$ cat config.mk
export PLATFORM = asap7
export DESIGN_NAME = reorder_buffer_mc
export DESIGN_NICKNAME = d
export VERILOG_FILES = /design/src/rtl/reorder_buffer_mc.sv
export SDC_FILE = /design/constraint.sdc
export NUM_CORES = 2
export LEC_CHECK = 0
export BUFFER_PORTS_ARGS = -buffer_cell BUFx2_ASAP7_75t_R
export CORE_MARGIN = 3
export CORE_UTILIZATION = 50
export CORNER = WC
export CTS_CLUSTER_DIAMETER = 40
export DETAILED_ROUTE_END_ITERATION = 8
export PLACE_DENSITY = 0.69
export SLEW_MARGIN = 20
export SYNTH_ARGS = -nofsm -noshare
export SYNTH_HDL_FRONTEND = slang
export SYNTH_SLANG_ARGS = --single-unit
$ cat constraint.sdc
# times in ps, capacitances in fF
create_clock -name clk -period 1290 [get_ports clk]
set_clock_uncertainty 20 [all_clocks]
set_input_delay 322.5 -clock clk [delete_from_list [all_inputs] [get_ports clk]]
set_output_delay 322.5 -clock clk [all_outputs]
set_load 5 [all_outputs]
$ cat src/rtl/reorder_buffer_mc.sv
// In-order ROB: allocates at tail, accepts WB_PORTS writebacks and retires up to COMMIT entries per cycle.
// A writeback in cycle M commits in M+2 at the earliest; rob_busy stalls decode when all entries are in use.
module reorder_buffer_mc #(
  parameter int DATA      = 32,
  parameter int ADDR      = 32,
  parameter int REG       = 5,
  parameter int EXP       = 4,
  parameter int ROB_DEPTH = 16,
  parameter int ROB       = $clog2(ROB_DEPTH),
  parameter int WB_PORTS  = 2,
  parameter int COMMIT    = 2
) (
  input  logic                     clk,
  input  logic                     reset_,
  input  logic [ADDR-1:0]          creg_tvec,
  input  logic                     dec_e_,
  input  logic [ADDR-1:0]          dec_pc,
  input  logic [REG-1:0]           dec_rd,
  input  logic                     dec_rd_we,
  output logic [ROB-1:0]           dec_rob_id,
  output logic                     rob_busy,
  output logic                     rob_empty,
  input  logic [WB_PORTS-1:0]      wb_e_,
  input  logic [WB_PORTS*ROB-1:0]  wb_rob_id,
  input  logic [WB_PORTS*DATA-1:0] wb_data,
  input  logic [WB_PORTS-1:0]      wb_exp_,
  input  logic [WB_PORTS*EXP-1:0]  wb_exp_code,
  input  logic [WB_PORTS-1:0]      wb_miss_,
  input  logic [WB_PORTS*ADDR-1:0] wb_target,
  output logic [COMMIT-1:0]        commit_e_,
  output logic [COMMIT*ROB-1:0]    commit_rob_id,
  output logic [COMMIT*ADDR-1:0]   commit_pc,
  output logic [COMMIT*REG-1:0]    commit_rd,
  output logic [COMMIT-1:0]        commit_we,
  output logic [COMMIT*DATA-1:0]   commit_data,
  output logic                     commit_exp_,
  output logic [EXP-1:0]           commit_exp_code,
  output logic                     flush_,
  output logic [ADDR-1:0]          flush_pc
);

  logic [ROB:0]           head_q, head_d, tail_q, tail_d, count, n_commit;
  logic [ROB_DEPTH-1:0]   valid_q, valid_d, done_q, we_q, exp_q, miss_q;
  logic [ADDR-1:0]        pc_q   [ROB_DEPTH];
  logic [REG-1:0]         rd_q   [ROB_DEPTH];
  logic [DATA-1:0]        data_q [ROB_DEPTH];
  logic [EXP-1:0]         code_q [ROB_DEPTH];
  logic [ADDR-1:0]        tgt_q  [ROB_DEPTH];
  logic                   alloc, stop;
  logic [ROB-1:0]         idx;

  logic [COMMIT-1:0]      commit_e_q, commit_e_d, commit_we_q, commit_we_d;
  logic [COMMIT*ROB-1:0]  commit_rob_id_q, commit_rob_id_d;
  logic [COMMIT*ADDR-1:0] commit_pc_q, commit_pc_d;
  logic [COMMIT*REG-1:0]  commit_rd_q, commit_rd_d;
  logic [COMMIT*DATA-1:0] commit_data_q, commit_data_d;
  logic                   commit_exp_q, commit_exp_d, flush_q, flush_d;
  logic [EXP-1:0]         commit_exp_code_q, commit_exp_code_d;
  logic [ADDR-1:0]        flush_pc_q, flush_pc_d;

  assign count      = tail_q - head_q;
  assign rob_empty  = (head_q == tail_q);
  assign rob_busy   = (count == (ROB+1)'(ROB_DEPTH));
  assign dec_rob_id = tail_q[ROB-1:0];
  // Allocation is dropped while the flush pulse is out: the younger stream is being discarded.
  assign alloc      = !dec_e_ && !rob_busy && flush_q;

  always_comb begin
    commit_e_d        = '1;
    commit_we_d       = '0;
    commit_rob_id_d   = '0;
    commit_pc_d       = '0;
    commit_rd_d       = '0;
    commit_data_d     = '0;
    commit_exp_d      = 1'b1;
    commit_exp_code_d = '0;
    flush_d           = 1'b1;
    flush_pc_d        = '0;
    n_commit          = '0;
    stop              = 1'b0;
    idx               = '0;
    valid_d           = valid_q;
    if (alloc) valid_d[tail_q[ROB-1:0]] = 1'b1;
    for (int k = 0; k < COMMIT; k++) begin
      idx = head_q[ROB-1:0] + ROB'(k);
      if (!stop && valid_q[idx] && done_q[idx]) begin
        commit_e_d[k]                  = 1'b0;
        commit_rob_id_d[k*ROB +: ROB]  = idx;
        commit_pc_d[k*ADDR +: ADDR]    = pc_q[idx];
        commit_rd_d[k*REG +: REG]      = rd_q[idx];
        commit_data_d[k*DATA +: DATA]  = data_q[idx];
        commit_we_d[k]                 = we_q[idx] && !exp_q[idx];
        valid_d[idx]                   = 1'b0;
        n_commit                       = (ROB+1)'(k + 1);
        if (exp_q[idx]) begin
          commit_exp_d      = 1'b0;
          commit_exp_code_d = code_q[idx];
          flush_d           = 1'b0;
          flush_pc_d        = creg_tvec;
          stop              = 1'b1;
        end else if (miss_q[idx]) begin
          flush_d    = 1'b0;
          flush_pc_d = tgt_q[idx];
          stop       = 1'b1;
        end
      end else begin
        stop = 1'b1;
      end
    end
    head_d = head_q + n_commit;
    tail_d = tail_q + {{ROB{1'b0}}, alloc};
    if (!flush_d) begin
      valid_d = '0;
      head_d  = '0;
      tail_d  = '0;
    end
  end

  always_ff @(posedge clk or negedge reset_) begin
    if (!reset_) begin
      head_q            <= '0;
      tail_q            <= '0;
      valid_q           <= '0;
      commit_e_q        <= '1;
      commit_we_q       <= '0;
      commit_rob_id_q   <= '0;
      commit_pc_q       <= '0;
      commit_rd_q       <= '0;
      commit_data_q     <= '0;
      commit_exp_q      <= 1'b1;
      commit_exp_code_q <= '0;
      flush_q           <= 1'b1;
      flush_pc_q        <= '0;
    end else begin
      head_q            <= head_d;
      tail_q            <= tail_d;
      valid_q           <= valid_d;
      commit_e_q        <= commit_e_d;
      commit_we_q       <= commit_we_d;
      commit_rob_id_q   <= commit_rob_id_d;
      commit_pc_q       <= commit_pc_d;
      commit_rd_q       <= commit_rd_d;
      commit_data_q     <= commit_data_d;
      commit_exp_q      <= commit_exp_d;
      commit_exp_code_q <= commit_exp_code_d;
      flush_q           <= flush_d;
      flush_pc_q        <= flush_pc_d;
    end
  end

  // Payload is qualified by valid_q, so it needs no reset. Ports are scanned high to low so port 0 wins a clash.
  always_ff @(posedge clk) begin
    if (alloc) begin
      pc_q[tail_q[ROB-1:0]]   <= dec_pc;
      rd_q[tail_q[ROB-1:0]]   <= dec_rd;
      we_q[tail_q[ROB-1:0]]   <= dec_rd_we;
      done_q[tail_q[ROB-1:0]] <= 1'b0;
    end
    for (int p = WB_PORTS - 1; p >= 0; p--) begin
      if (!wb_e_[p] && valid_q[wb_rob_id[p*ROB +: ROB]]) begin
        done_q[wb_rob_id[p*ROB +: ROB]] <= 1'b1;
        data_q[wb_rob_id[p*ROB +: ROB]] <= wb_data[p*DATA +: DATA];
        exp_q[wb_rob_id[p*ROB +: ROB]]  <= !wb_exp_[p];
        code_q[wb_rob_id[p*ROB +: ROB]] <= wb_exp_code[p*EXP +: EXP];
        miss_q[wb_rob_id[p*ROB +: ROB]] <= !wb_miss_[p];
        tgt_q[wb_rob_id[p*ROB +: ROB]]  <= wb_target[p*ADDR +: ADDR];
      end
    end
  end

  assign commit_e_       = commit_e_q;
  assign commit_we       = commit_we_q;
  assign commit_rob_id   = commit_rob_id_q;
  assign commit_pc       = commit_pc_q;
  assign commit_rd       = commit_rd_q;
  assign commit_data     = commit_data_q;
  assign commit_exp_     = commit_exp_q;
  assign commit_exp_code = commit_exp_code_q;
  assign flush_          = flush_q;
  assign flush_pc        = flush_pc_q;

endmodule

==> qor.yml <==
crit_path_top_delay_cell: "NAND2x2"
place.gp.congestion: 0.599
ctsHoldBuffers: 0
synth_common_cells: "1862 x AO21x1, 1744 x DFFHQNx1, 1582 x BUFx2, 1369 x NAND2x1, 1369 x OA21x2"
synth.distinct_cells: 40
htree_num_levels: 3
via_per_inst: 9.31
clk_latency_ps: 187
total_power_mw: 8.99
worst_pin_slew_ps: 275
p_int_mw: 5.96
critPathMaxStageDelay_ps: 128
final_area_um2: 1780
fin_util_pct: 51.6
finalSetupTns_ps: 0
hp-class: "flop to flop"
num_rows: 217
syn_area_per_cell_um2: 0.120
wl_per_cell_um: 3.54
synthArstFlopShare_pct: 10.9
dp_cells: 14500
cp_top_family: "simple AND/OR/NAND/NOR gates"
ant_nets: 0
cts_resized: 0
critical_path_required_ps: 1422
drt_first_pass_iters: 9
path_buf_inv: 2
cts_buffer_depth: 4
yosysWarnings: 1
boundaryPins: 417
dieWidth_um: 64.9
die_height_um: 64.9
syn-instance-count: 14500
synth_area_um2: 1730
die_area_um2: 4210
power_leakage_nw: 21000
pwr-share-clk_pct: 15.7
finalMaxSlewViolations: 0
worstSetupEndpointType: "flop"
initial_utilization_pct: 50.3
synth_area_leaders: "DFFHQNx1 29%, AO21x1 9.4%, OA211x2 8.3%"
cts_inserted_buffers: 118
yosysTopAreaCellShare_pct: 29.3
grt_pass1_wl_mm: 73.1
yosysMostFrequentCell: "AO21x1"
diodes: 0
grt_max_degree: 113
cp-start-kind: "flop"
overflow: 0
combinationalPowerShare_pct: 51.3
relSlewSlack_pct: 14.2
hold_viol: 0
drt_first_iter_violations: 4736
dpl_cell_area_um2: 1700
stdcell_count: 14700
synth_seq_area_share_pct: 34.0
ys.flop_type: "DFFHQNx1"
coreArea_um2: 3450
routed_wirelength_mm: 52.0
synth_seq_cells: 1958
numPortBuffers: 416
yosys.area.top_type: "DFFHQNx1"
cts_tree: "done"
fmax_mhz: 919
critPathKind: "flop to flop"
grtUsageTotal_pct: 14.0
power_frac_seq_pct: 33.0
syn2layout_area_growth_pct: 2.59
ir_worst_vdd_v: 0.00306
cp_max_fo: 52
drive_gt1_share_pct: 35.1
cts_post_setup_buffers_inserted: 0
path_cells: "BUFx5 > OR2x2 > XNOR2x2 > NAND2x2 > OA33x2 > AND3x4 > NOR2x2 > BUFx6f > OA211x2"
clkTransAtPathRegs_ps: 23
worstPathArrival_ps: 1220
fin_crit_sh_pct: 84.4
period_needed_ps: 1089
cts_root_buf: "BUFx16f"
rsz0062_at_grt: "false"
setup_viol: 0
switching_share_pct: 33.5
switchingPower_mw: 3.01
drc: 0
cts_sinks: 1958
maxCapViolations: 0
vias: 137000
layout.nets: 14200
outcome: "finished clean"
power_density_nw_per_um2: 5050
grt_pass1_vias: 113000
dp_hpwl_mm: 31.2
## power groups by stage
stage,Combinational [mW],Clock [mW],Sequential [mW]
final,4.61,1.41,2.97
after global routing,4.80,1.46,3.01
after CTS,4.54,1.41,2.97
after detailed placement,4.52,0,3.01
after global placement,4.50,0,3.01
after floorplan,4.10,0,2.96
## kinds of logic (layout without fill, tap and decap cells)
| group | after synthesis | after routing | share of synthesized area, % |
|---|---|---|---|
| compound gates | 5471 | 5471 | 33.8 |
| xor+xnor | 12 | 12 | 0.112 |
| buf+inv | 2567 | 1892 | 9.32 |
| flops | 1958 | 1958 | 34.0 |
| other cells | 1 | 214 | 0.00252 |
| simple gates | 4502 | 4502 | 22.8 |
## layout by cell type (no fill, tap or decap), types with 70 or more instances in the layout
master | synthesis | layout
OR2x2 | 182 | 182
BUFx3 | 42 | 70
BUFx2 | 1582 | 513
OR3x1 | 445 | 445
BUFx5 | 0 | 95
DFFASRHQNx1 | 214 | 214
OA211x2 | 1233 | 1233
AND2x2 | 1084 | 1084
AND3x1 | 112 | 112
NOR2x1 | 1265 | 1265
AO221x1 | 677 | 677
BUFx24 | 0 | 124
TIEHIx1 | 1 | 214
NAND2x1 | 1369 | 1369
AOI21x1 | 240 | 240
DFFHQNx1 | 1744 | 1744
AO21x1 | 1862 | 1862
OA21x2 | 1369 | 1369
INVx1 | 928 | 923
## state kept, by name, summed over array words and instances (netlist names), 2 cells and up
register         cells
miss_q              16
commit_we            2
done_q              16
code_q              64
rd_q                80
commit_e_            2
commit_exp_code      4
exp_q               16
valid_q             16
flush_pc            32
commit_rob_id        8
we_q                16
commit_pc           64
tail_q               5
data_q             512
pc_q               512
head_q               5
tgt_q              512
commit_rd           10
commit_data         64
## layer usage
| layer | track usage (%) | wire length, µm |
|---|---|---|
| M7 | 0.0248 | 12 |
| M6 | 0 | 8 |
| M5 | 3.28 | 2010 |
| M4 | 3.91 | 8070 |
| M3 | 28.3 | 24500 |
| M2 | 32.6 | 17400 |
## area by class of cell
class                      instances  area (µm²)
tie                              214        9.36
tap                              653        19.0
timing repair buffer             746        70.5
sequential                      1958         590
multi-input combinational       9985         983
clock inverter                    27        2.86
inverter                         930        41.0
clock buffer                     189        63.9
fill                           18500        1670
## stage by stage
step	hold slack (ps)	worst slack (ps)
2_1_floorplan	59.5	405
3_3_place_gp	63.3	253
3_5_place_dp	64.1	253
4_1_cts	64.4	254
5_1_grt	68.3	205
6_report	65.3	201
## path summary, 6_finish.rpt
kind / startpoint / end / slack [ps] / cells past startpoint
hold / removal: done_q[11] / done_q[11] / 65 / 1
setup / recovery: head_q[0] / commit_data[34] / 201 / 9
hold reg to reg: done_q[11] / done_q[11] / 65 / 1
min in group asynchronous: reset_ / commit_data[36] / 140 / 1
max in group asynchronous: reset_ / commit_e_[0] / 893 / 2
setup reg to reg: head_q[0] / commit_data[34] / 201 / 9
Note: power is estimated with default switching activity, not from simulation.
